<file path="config.mk">
export PLATFORM = asap7
export DESIGN_NAME = if_id_queue
export DESIGN_NICKNAME = d
export VERILOG_FILES = /design/src/rtl/if_id_queue.sv
export SDC_FILE = /design/constraint.sdc
export NUM_CORES = 1
export LEC_CHECK = 0
export BUFFER_PORTS_ARGS = -buffer_cell BUFx2_ASAP7_75t_R
export CORE_MARGIN = 3
export CORE_UTILIZATION = 53
export CORNER = TC
export DETAILED_ROUTE_END_ITERATION = 6
export PLACE_DENSITY_LB_ADDON = 0.15
export SKIP_LAST_GASP = 1
export SLEW_MARGIN = 15
export SYNTH_ARGS = -nofsm -noshare
export SYNTH_HDL_FRONTEND = slang
export SYNTH_SLANG_ARGS = --single-unit
</file>
<file path="constraint.sdc">
# times in ps, capacitances in fF
create_clock -name clk_i -period 378 [get_ports clk_i]
set_input_delay 56.7 -clock clk_i [delete_from_list [all_inputs] [get_ports clk_i]]
set_output_delay 56.7 -clock clk_i [all_outputs]
set_load 2 [all_outputs]
</file>
<file path="src/rtl/if_id_queue.sv">
// IF/ID pipeline stage with a DEPTH-entry instruction queue ahead of the decode slot.
// Hazard stalls fill the queue, memory stalls freeze everything, and a flush seen during a memory stall is deferred.
module if_id_queue #(
    parameter int unsigned       ADDR_W   = 32,
    parameter int unsigned       INST_W   = 32,
    parameter int unsigned       DEPTH    = 2,
    parameter logic [INST_W-1:0] NOP_INST = 32'hFC000000
) (
    input  logic                         clk_i,
    input  logic                         rst_i,
    input  logic [ADDR_W-1:0]            inst_addr_i,
    input  logic [INST_W-1:0]            inst_i,
    input  logic                         valid_i,
    output logic                         ready_o,
    input  logic                         hd_i,
    input  logic                         memstall_i,
    input  logic                         flush_i,
    output logic [INST_W-1:0]            inst_o,
    output logic [ADDR_W-1:0]            inst_addr_o,
    output logic                         valid_o,
    output logic [5:0]                   op_o,
    output logic [4:0]                   rs_o,
    output logic [4:0]                   rt_o,
    output logic [4:0]                   rd_o,
    output logic [15:0]                  imm_o,
    output logic [25:0]                  jaddr_o,
    output logic [$clog2(DEPTH+1)-1:0]   count_o
);

    localparam int unsigned CW = $clog2(DEPTH + 1);
    localparam int unsigned PW = (DEPTH > 1) ? $clog2(DEPTH) : 1;

    logic [ADDR_W-1:0] addr_mem_q [DEPTH];
    logic [INST_W-1:0] inst_mem_q [DEPTH];

    logic [PW-1:0]     head_q, head_d, tail_q, tail_d;
    logic [CW-1:0]     count_q, count_d;
    logic [INST_W-1:0] inst_q, inst_d;
    logic [ADDR_W-1:0] addr_q, addr_d;
    logic              valid_q, valid_d;
    logic              flush_pend_q, flush_pend_d;
    logic              push, eff_flush, wr_en;

    function automatic logic [PW-1:0] next_ptr(input logic [PW-1:0] p);
        return (p == PW'(DEPTH - 1)) ? '0 : p + PW'(1);
    endfunction

    // Derived from the registered count, so a same-cycle pop never reopens ready.
    assign ready_o   = !memstall_i && (count_q < CW'(DEPTH));
    assign push      = valid_i && ready_o;
    assign eff_flush = flush_i || flush_pend_q;

    always_comb begin
        head_d       = head_q;
        tail_d       = tail_q;
        count_d      = count_q;
        inst_d       = inst_q;
        addr_d       = addr_q;
        valid_d      = valid_q;
        flush_pend_d = flush_pend_q;
        wr_en        = 1'b0;

        if (memstall_i) begin
            if (flush_i) flush_pend_d = 1'b1;
        end else if (eff_flush) begin
            // Any push this cycle is swallowed along with the queue contents.
            head_d       = '0;
            tail_d       = '0;
            count_d      = '0;
            inst_d       = NOP_INST;
            valid_d      = 1'b0;
            flush_pend_d = 1'b0;
        end else if (hd_i) begin
            if (push) begin
                wr_en   = 1'b1;
                tail_d  = next_ptr(tail_q);
                count_d = count_q + CW'(1);
            end
        end else if (count_q != '0) begin
            inst_d  = inst_mem_q[head_q];
            addr_d  = addr_mem_q[head_q];
            valid_d = 1'b1;
            head_d  = next_ptr(head_q);
            if (push) begin
                wr_en  = 1'b1;
                tail_d = next_ptr(tail_q);
            end else begin
                count_d = count_q - CW'(1);
            end
        end else if (push) begin
            inst_d  = inst_i;
            addr_d  = inst_addr_i;
            valid_d = 1'b1;
        end else begin
            inst_d  = NOP_INST;
            valid_d = 1'b0;
        end
    end

    always_ff @(posedge clk_i or posedge rst_i) begin
        if (rst_i) begin
            head_q       <= '0;
            tail_q       <= '0;
            count_q      <= '0;
            inst_q       <= NOP_INST;
            addr_q       <= '0;
            valid_q      <= 1'b0;
            flush_pend_q <= 1'b0;
        end else begin
            head_q       <= head_d;
            tail_q       <= tail_d;
            count_q      <= count_d;
            inst_q       <= inst_d;
            addr_q       <= addr_d;
            valid_q      <= valid_d;
            flush_pend_q <= flush_pend_d;
        end
    end

    // Queue storage needs no reset: occupancy is tracked by count_q.
    always_ff @(posedge clk_i) begin
        if (wr_en) begin
            inst_mem_q[tail_q] <= inst_i;
            addr_mem_q[tail_q] <= inst_addr_i;
        end
    end

    assign inst_o      = inst_q;
    assign inst_addr_o = addr_q;
    assign valid_o     = valid_q;
    assign count_o     = count_q;
    assign op_o        = inst_q[31:26];
    assign rs_o        = inst_q[25:21];
    assign rt_o        = inst_q[20:16];
    assign rd_o        = inst_q[15:11];
    assign imm_o       = inst_q[15:0];
    assign jaddr_o     = inst_q[25:0];

endmodule

</file>
==> results of run 1 <==
[worst max-delay path by stage]
stage / end / slack (ps) / cells after the start
CTS: addr_mem_q[1][14]$_DFFE_PP_ / 61 / 5
global route: addr_mem_q[1][13]$_DFFE_PP_ / 48 / 5
finish: addr_mem_q[1][14]$_DFFE_PP_ / 56 / 5
global placement: addr_mem_q[1][5]$_DFFE_PP_ / 52 / 6
detailed placement: addr_mem_q[1][15]$_DFFE_PP_ / 47 / 6
floorplan: inst_o[26]$_DFFE_PP1P_ / 45 / 1
[metrics by stage]
stage          hold WS (ps)  area, um^2  setup slack (ps)
6_report               3.28         164              56.1
4_1_cts                4.51         164              61.5
2_1_floorplan          55.2         148              44.8
3_5_place_dp           57.2         154              47.1
3_3_place_gp           57.5         154              52.3
5_1_grt                3.90         164              48.4
[cell type report]
cell class	count	area, um^2	share of cell area (%)
Clock inverter	12	2.20	1.34
Inverter	138	6.15	3.74
Timing Repair Buffer	290	22.1	13.4
Tie cell	70	3.06	1.86
Multi-Input combinational cell	577	59.8	36.4
Sequential cell	198	63.9	38.8
Clock buffer	20	3.73	2.27
Tap cell	120	3.50	2.13
[cells in the final DEF (no fill, tap or decap), types with 34 or more instances in the layout]
cell / synthesis / routed
BUFx2: 123 / 267
INVx1: 135 / 134
DFFHQNx1: 128 / 128
AO21x2: 85 / 85
AO21x1: 74 / 74
AOI21x1: 71 / 71
DFFASRHQNx1: 70 / 70
TIEHIx1: 1 / 70
AND4x1: 67 / 67
OA211x2: 66 / 66
NAND2x1: 65 / 65
AND3x1: 35 / 35
OA21x2: 34 / 34
[sequential cells by signal (all words and copies together), names as in the netlist]
signal and flops:
inst_addr_o 32, tail_q 1, addr_mem_q 64, valid_o 1, count_o 2, flush_pend_q 1, head_q 1, inst_o 32
inst_mem_q 64
[cell families (layout without fill, tap and decap cells)]
group	Yosys count	after routing	share of synthesized area (%)
simple gates	211	211	14.0
other cells	1	70	0.0302
buf+inv	299	460	14.5
xor+xnor	1	1	0.111
flops	198	198	44.1
compound gates	365	365	27.2
[power by group]
group          internal [mW]  switching (mW)  total, mW
Clock                  0.223           0.252      0.475
Combinational          0.282           0.265      0.546
Sequential             0.836          0.0895      0.926
[metal layers]
layer | up-vias | global-route usage (%) | wire length [um] | part of all wire, %
M3 | 658 | 15.6 | 1630 | 46
M5 | 0 | 3.23 | 219 | 6.2
M4 | 148 | 3.48 | 387 | 11
M1 | 4006 | - | - | -
M2 | 5773 | 17.6 | 1310 | 37
M6 | 0 | 0 | 0 | 0
M7 | - | 0 | 0 | 0
[critical path, stage by stage, from the launching register on]
cell	delay, ps
DFFASRHQNx1	80
INVx6	17
OA211x2	42
BUFx3	80
AND4x1	49
AO21x2	18
[what timing repair did]
action	in CTS	in global routing
gates resized for setup	0	0
hold buffers	66	0
endpoints found under the hold margin	84	0
==> results.py, run 1 <==
metrics = {
    "outcome": {
        "status": "complete, no violations",
    },
    "floorplan": {
        "start_util_pct": 54.2,
        "io_pins": 201,
        "design.core.area_um2": 267,
        "dieArea_um2": 507,
        "die_x_um": 22.5,
        "rows": 60,
        "die_h_um": 22.5,
    },
    "critical_path": {
        "end_kind": "register",
        "cp.arrival_ps": 395,
        "ff2ff_path_depth": 5,
        "rr_endpoint": "addr_mem_q[1][14]$_DFFE_PP_",
        "critPathLaunchType": "register",
        "worstPathMaxFanout": 50,
        "cp_data_required_time_ps": 451,
        "rr_startpoint": "count_o[0]$_DFFE_PP0P_",
        "reg2reg_slack_ps": 56,
        "critPathLaunch": "count_o[0]$_DFFE_PP0P_",
        "worstSetupPathType": "register to register",
    },
    "clock_tree": {
        "h-tree-depth": 4,
        "clockBufferDepth": 2,
        "cts_tree": "done",
        "clk_pin_slew_ps": 19,
        "cts_sinks": 198,
        "postCtsSetupRepairBufs": 0,
        "numCtsBuffers": 17,
        "clk_latency_ps": 87,
        "clock_tree.root_cell": "BUFx4",
    },
    "pwr": {
        "total_power_mw": 1.95,
        "p_per_area_mw_per_mm2": 11800,
        "ir_worst_vdd_mv": 4.50,
        "leakagePower_nw": 136,
    },
    "routing": {
        "wl_um": 3540,
        "first_pass_iters": 4,
        "drtIter0Drc": 311,
        "avgViaCountPerCell": 7.43,
        "ant_nets": 0,
        "drc_errors": 0,
        "dr_total_vias": 10600,
        "wl_per_cell_um": 2.49,
    },
    "timing": {
        "hold_violations": 0,
        "fin_crit_ps": 322,
        "fin_worst_skew_ps": 5.93,
        "maxSlewHeadroom_pct": 43.4,
        "slew_violations": 0,
        "rsz0062_at_grt": "no",
        "worst_pin_slew_ps": 181,
        "tns_ps": 0,
        "finalSetupViolations": 0,
        "min_period_over_period_pct": 85.2,
        "fmax_ghz": 3.11,
    },
    "min_path": {
        "min_path_type": "primary input to asynchronous set/reset pin",
    },
    "run": {
        "max_cap_viol_count": 0,
    },
    "synth": {
        "synth_cell_types": 32,
        "synth_top_area_share_pct": 25.8,
        "synth_seq_area_share_pct": 44.1,
        "async_flop_share_pct": 35.4,
        "yosysWarnings": 1,
        "netlist_area_um2": 145,
        "synth_seq_cells": 198,
        "ys.flop_type": "DFFHQNx1",
        "synthTopCellsByCount": "INVx1, DFFHQNx1, BUFx2, AO21x2, AO21x1",
        "avgSynthCellArea_um2": 0.135,
        "ys_top_cells_by_area": "DFFHQNx1, DFFASRHQNx1, BUFx2, AO21x2, AOI21x1",
        "netlist_instances": 1075,
        "yosysTopAreaCell": "DFFHQNx1",
        "synth.most_common_cell": "INVx1",
    },
    "placed_design": {
        "dp_hpwl_um": 2440,
        "portBuffers": 200,
        "dp_cells": 1327,
        "gp_congestion": 0.545,
    },
    "final_layout": {
        "final_nets": 1362,
        "fin_cells": 1425,
        "drive_above_1_share_pct": 39.8,
        "fillCellCount": 1473,
        "final_core_util_pct": 61.6,
        "area_growth_pct": 13.6,
        "antenna_cells": 0,
    },
    "global_route": {
        "grt_pass1_wl_um": 5350,
        "first_global_vias": 9604,
        "grt_overflow": 0,
        "grt_max_degree": 75,
        "track_usage_pct": 8.13,
    },
}
Note: power is estimated with default switching activity, not from simulation.
==> run 2: changes to the inputs <==
--- a/config.mk
+++ b/config.mk
@@ -6,8 +6,10 @@
 export NUM_CORES = 1
 export LEC_CHECK = 0
 export BUFFER_PORTS_ARGS = -buffer_cell BUFx2_ASAP7_75t_R
+export CELL_PAD_IN_SITES_DETAIL_PLACEMENT = 1
+export CELL_PAD_IN_SITES_GLOBAL_PLACEMENT = 1
 export CORE_MARGIN = 3
-export CORE_UTILIZATION = 53
+export CORE_UTILIZATION = 45
 export CORNER = TC
 export DETAILED_ROUTE_END_ITERATION = 6
 export PLACE_DENSITY_LB_ADDON = 0.15
==> run 2 against run 1 <==
Clock skew up 0.24 ps. Cell count is 0.77% higher. Critical path depth is 2 lower. Utilization decreased by 8.9 points. Total power rose by 3.5%. Worst setup slack lost 11 ps. Routed wire length up 9.5%. Sequential share of layout area down 0.26 points.
==> results.py, run 2 (synthesized netlist as in run 1, its figures left out) <==
metrics = {
    "final_layout": {
        "fin_cells": 1436,
        "reg.largest.list": "addr_mem_q (64), inst_mem_q (64)",
        "drive_above_1_share_pct": 39.9,
        "final_nets": 1363,
        "final_area_um2": 165,
        "final_cell_mix": "BUFx2, INVx1, DFFHQNx1",
        "layout_commonest_cell": "BUFx2",
        "antenna_cells": 0,
        "area_growth_pct": 14.3,
    },
    "routing": {
        "wl_um": 3880,
        "first_pass_iters": 4,
        "avgViaCountPerCell": 7.46,
        "dr_total_vias": 10700,
        "drtIter0Drc": 233,
        "drc_errors": 0,
        "wl_per_cell_um": 2.70,
        "ant_nets": 0,
    },
    "timing": {
        "min_period_over_period_pct": 87.9,
        "fin_crit_ps": 332,
        "rsz0062_at_grt": "no",
        "fin_worst_skew_ps": 6.17,
        "worst_pin_slew_ps": 148,
        "tns_ps": 0,
        "setup_ws_ps": 45.6,
        "hold_violations": 0,
        "slew_violations": 0,
        "fmax_ghz": 3.01,
        "maxSlewHeadroom_pct": 53.7,
        "whs_ps": 6.03,
        "finalSetupViolations": 0,
    },
    "clock_tree": {
        "cts_sinks": 198,
        "clk_latency_ps": 88,
        "cts-resized-gates": 0,
        "cts_tree": "done",
        "numCtsBuffers": 17,
        "hold_buffers": 66,
        "postCtsSetupRepairBufs": 0,
        "h-tree-depth": 4,
        "clockBufferDepth": 2,
        "clock_tree.root_cell": "BUFx4",
        "clk_pin_slew_ps": 19,
    },
    "placed_design": {
        "portBuffers": 200,
        "dp_cells": 1338,
        "gp_congestion": 0.535,
        "pre_cts_ws_ps": 63.4,
        "dp_hpwl_um": 2540,
        "place_area_um2": 154,
    },
    "outcome": {
        "status": "complete, no violations",
    },
    "global_route": {
        "track_usage_pct": 7.93,
        "grt_overflow": 0,
        "first_global_vias": 9844,
        "grt_max_degree": 73,
        "grt_pass1_wl_um": 5740,
    },
    "floorplan": {
        "start_util_pct": 46.1,
        "io_pins": 201,
        "rows": 65,
        "die_h_um": 23.9,
        "design.core.area_um2": 314,
        "dieArea_um2": 573,
        "die_x_um": 23.9,
    },
    "pwr": {
        "leakagePower_nw": 138,
        "ir_worst_vdd_mv": 3.60,
        "p_per_area_mw_per_mm2": 12200,
    },
    "critical_path": {
        "worstSetupPathType": "register to primary output",
        "worstPathMaxFanout": 27,
        "cp_data_required_time_ps": 321,
        "end_kind": "primary output",
        "cp.arrival_ps": 276,
        "critPathLaunchType": "register",
    },
    "run": {
        "max_cap_viol_count": 0,
    },
    "min_path": {
        "min_path_type": "primary input to asynchronous set/reset pin",
    },
}
-- run 2: cell count changes in the layout (fill, tap and decap cells not counted), moves of 2 or more --
cell / previous run / this run
INVx5: 5 / 1
BUFx3: 14 / 17
BUFx10: 16 / 18
BUFx24: 0 / 2
BUFx6f: 10 / 8
CKINVDCx5p33: 1 / 3
CKINVDCx6p67: 3 / 1
INVx4: 2 / 0
-- run 2: final cells by class --
class / instances / area, um^2
multi-input combinational: 577 / 59.8
clock buffer: 23 / 4.88
inverter: 138 / 6.15
tie: 70 / 3.06
sequential: 198 / 63.9
timing repair buffer: 291 / 22.0
tap: 130 / 3.79
clock inverter: 9 / 1.90
fill: 2241 / 148
-- run 2: final timing paths --
kind                       cells after the start                   start                     endpoint  slack [ps]
setup / recovery                               3  count_o[1]$_DFFE_PP0P_                      ready_o          46
hold / removal                                 3                   rst_i  inst_addr_o[19]$_DFFE_PP0P_           6
setup reg to reg                               5  count_o[0]$_DFFE_PP0P_        inst_o[1]$_DFFE_PP0P_          65
hold reg to reg                                1  inst_o[27]$_DFFE_PP1P_       inst_o[27]$_DFFE_PP1P_          57
max in group asynchronous                      4                   rst_i       inst_o[20]$_DFFE_PP0P_         272
min in group clk_i                             3              inst_i[28]  inst_mem_q[0][28]$_DFFE_PP_           9
-- run 2: metal layers --
layer / part of all wire (%) / up-vias / track usage, % / wire (um)
M4: 10 / 133 / 3.19 / 404
M7: 0 / - / 0 / 0
M3: 46 / 581 / 15.4 / 1780
M6: 0 / 0 / 0 / 0
M1: - / 4008 / - / -
M5: 5.8 / 2 / 2.86 / 225
M2: 38 / 5990 / 17.3 / 1470
-- run 2: where the power goes --
part | switching [mW] | leakage [nW] | internal [mW]
logic | 0.266 | 88.0 | 0.282
registers | 0.0899 | 40.7 | 0.836
clock network | 0.255 | 8.72 | 0.287
-- run 2: worst max-delay path, cell delays in order, from the launching register on --
cell	delay [ps]
DFFASRHQNx1	77
BUFx3	51
AND2x2	36
BUFx2	23
-- run 2: per-stage QoR --
stage / total power [mW] / utilization [%]
final: 2.02 / 52.8
after global routing: 2.08 / 52.8
after CTS: 2.03 / 52.8
after detailed placement: 1.49 / 49.1
after global placement: 1.48 / 49.1
after floorplan: 1.39 / -
==> run 3: changes to the inputs <==
--- a/config.mk
+++ b/config.mk
@@ -9,7 +9,7 @@
 export CELL_PAD_IN_SITES_DETAIL_PLACEMENT = 1
 export CELL_PAD_IN_SITES_GLOBAL_PLACEMENT = 1
 export CORE_MARGIN = 3
-export CORE_UTILIZATION = 45
+export CORE_UTILIZATION = 41
 export CORNER = TC
 export DETAILED_ROUTE_END_ITERATION = 6
 export PLACE_DENSITY_LB_ADDON = 0.15
==> constraint.sdc (replaced) <==
# times in ps, capacitances in fF
create_clock -name clk_i -period 280 [get_ports clk_i]
set_input_delay 42 -clock clk_i [delete_from_list [all_inputs] [get_ports clk_i]]
set_output_delay 42 -clock clk_i [all_outputs]
set_load 2 [all_outputs]
==> run 3 against run 2 <==
The flow now finishes with violations (setup timing). First-iteration DRC count fell by 17%. Sequential power rose by 35%. Critical endpoint is now inst_addr_o[16]$_DFFE_PP0P_. Largest power group unchanged. Register-to-register slack worse by 81 ps. Hold slack better by 0.95 ps.
==> results.py, run 3 (synthesized netlist as in run 1, its figures left out) <==
metrics = {
    "timing": {
        "slew_violations": 0,
        "fin_crit_ps": 297,
        "fin_worst_skew_ps": 5.30,
        "rsz0062_at_grt": "yes",
        "hold_violations": 0,
        "setup_ws_ps": -16.7,
        "worst_pin_slew_ps": 224,
        "tns_ps": -150,
        "min_period_over_period_pct": 106,
        "fmax_ghz": 3.37,
        "finalSetupViolations": 15,
        "maxSlewHeadroom_pct": 29.9,
    },
    "routing": {
        "wl_per_cell_um": 2.64,
        "first_pass_iters": 4,
        "avgViaCountPerCell": 7.32,
        "drc_errors": 0,
        "wl_m4_um": 389,
        "drtIter0Drc": 193,
        "m2_length_um": 1620,
        "top_layer_used": "M5",
        "wl_um": 4060,
        "dr_total_vias": 11300,
        "ant_nets": 0,
        "dr_wl_m3_um": 1840,
    },
    "clock_tree": {
        "clk_latency_ps": 88,
        "cts_sinks": 198,
        "clk_pin_slew_ps": 24,
        "h-tree-depth": 4,
        "cts_tree": "done",
        "numCtsBuffers": 17,
        "clockBufferDepth": 2,
        "clock_tree.root_cell": "BUFx4",
    },
    "final_layout": {
        "area_growth_pct": 19.9,
        "reg.largest.list": "addr_mem_q (64), inst_mem_q (64)",
        "ff_latch_area_um2": 63.9,
        "antenna_cells": 0,
        "final_nets": 1458,
        "multi_input_area_um2": 60.0,
        "fillCellCount": 2369,
        "drive_above_1_share_pct": 44.3,
        "layout_commonest_cell": "BUFx2",
        "final_cell_mix": "BUFx2, INVx1, DFFHQNx1",
    },
    "critical_path": {
        "cpPeakStageDelay_ps": 69,
        "critPathLaunchType": "register",
        "critPathBufInv": 1,
        "crit_chain": "BUFx10 > NAND2x1 > OA211x2 > OR4x1 > OA21x2",
        "cp_data_required_time_ps": 347,
        "critPathTopFamily": "flip-flops",
        "cp.arrival_ps": 364,
        "worstPathMaxFanout": 74,
        "cpMaxStageDelayCell": "DFFASRHQNx1",
        "worstSetupPathType": "register to register",
        "end_kind": "register",
    },
    "outcome": {
        "status": "finished, violations left",
        "violations": "setup timing",
    },
    "global_route": {
        "grt_overflow": 0,
        "track_usage_pct": 7.79,
        "grt_pass1_wl_um": 6090,
        "first_global_vias": 10400,
        "grt_max_degree": 75,
    },
    "placed_design": {
        "gp_congestion": 0.542,
        "dp_hpwl_um": 2720,
        "portBuffers": 200,
    },
    "pwr": {
        "p_per_area_mw_per_mm2": 15600,
        "ir_worst_vdd_mv": 4.89,
        "total_power_mw": 2.70,
        "leakagePower_nw": 151,
    },
    "floorplan": {
        "die_x_um": 24.8,
        "die_h_um": 24.8,
        "dieArea_um2": 614,
        "rows": 68,
        "design.core.area_um2": 344,
        "io_pins": 201,
        "start_util_pct": 42.1,
    },
    "min_path": {
        "min_path_type": "primary input to register",
    },
    "run": {
        "max_cap_viol_count": 0,
    },
}
run 3: final timing paths:
path | startpoint | endpoint | slack, ps | cells past startpoint
max | head_q$_DFFE_PP0P_ | inst_addr_o[16]$_DFFE_PP0P_ | -17 | 5
min | inst_addr_i[24] | addr_mem_q[1][24]$_DFFE_PP_ | 7 | 4
max reg2reg | head_q$_DFFE_PP0P_ | inst_addr_o[16]$_DFFE_PP0P_ | -17 | 5
min reg2reg | inst_o[26]$_DFFE_PP1P_ | inst_o[26]$_DFFE_PP1P_ | 56 | 1
max in group asynchronous | rst_i | inst_o[28]$_DFFE_PP1P_ | 209 | 5
min in group asynchronous | rst_i | inst_o[7]$_DFFE_PP0P_ | 16 | 5
run 3: worst register-to-register path, stage by stage, from the launching register on:
cell and delay [ps]:
DFFASRHQNx1 69, BUFx10 38, NAND2x1 98, OA211x2 32
OR4x1 19, OA21x2 22
run 3: final cells by class:
| type | instances | area share (%) |
|---|---|---|
| clock buffer | 24 | 2.67 |
| clock inverter | 8 | 0.403 |
| inverter | 138 | 3.55 |
| multi-input combinational | 577 | 34.6 |
| sequential | 198 | 36.8 |
| tap | 136 | 2.28 |
| tie | 70 | 1.76 |
| timing repair buffer | 386 | 17.9 |
run 3: layer usage:
metal  GRT usage, %  vias up
M7                0        -
M6                0        0
M5             2.84        0
M4             2.89      122
M3             14.9      591
M2             17.4     6346
M1                -     4199
run 3: timing repair:
| item | in CTS | in global routing |
|---|---|---|
| hold endpoints to repair | 182 | 1 |
| gates resized for setup | 6 | 19 |
| cloned | 1 | 0 |
| endpoints found under the setup margin | 2 | 96 |
| pin swaps | 0 | 2 |
| hold buffers | 133 | 1 |
| setup buffers | 3 | 6 |
run 3: report_power, final:
group / switching (mW) / total (mW) / internal, mW
logic: 0.372 / 0.780 / 0.407
registers: 0.123 / 1.25 / 1.13
clock network: 0.316 / 0.669 / 0.353
run 3: stage by stage:
stage | hold slack [ps] | util, % | setup WS, ps | cells | cell area [um^2]
floorplan | 48.6 | - | 30.6 | 1144 | 148
global route | 1.25 | 50.4 | -12.8 | 1537 | 174
detailed placement | 55.7 | 45.5 | 4.30 | 1361 | 157
CTS | 1.18 | 50.1 | -1.02 | 1530 | 172
finish | 6.99 | 50.4 | -16.7 | 1537 | 174
global placement | 55.4 | 45.5 | 6.91 | 1361 | 157
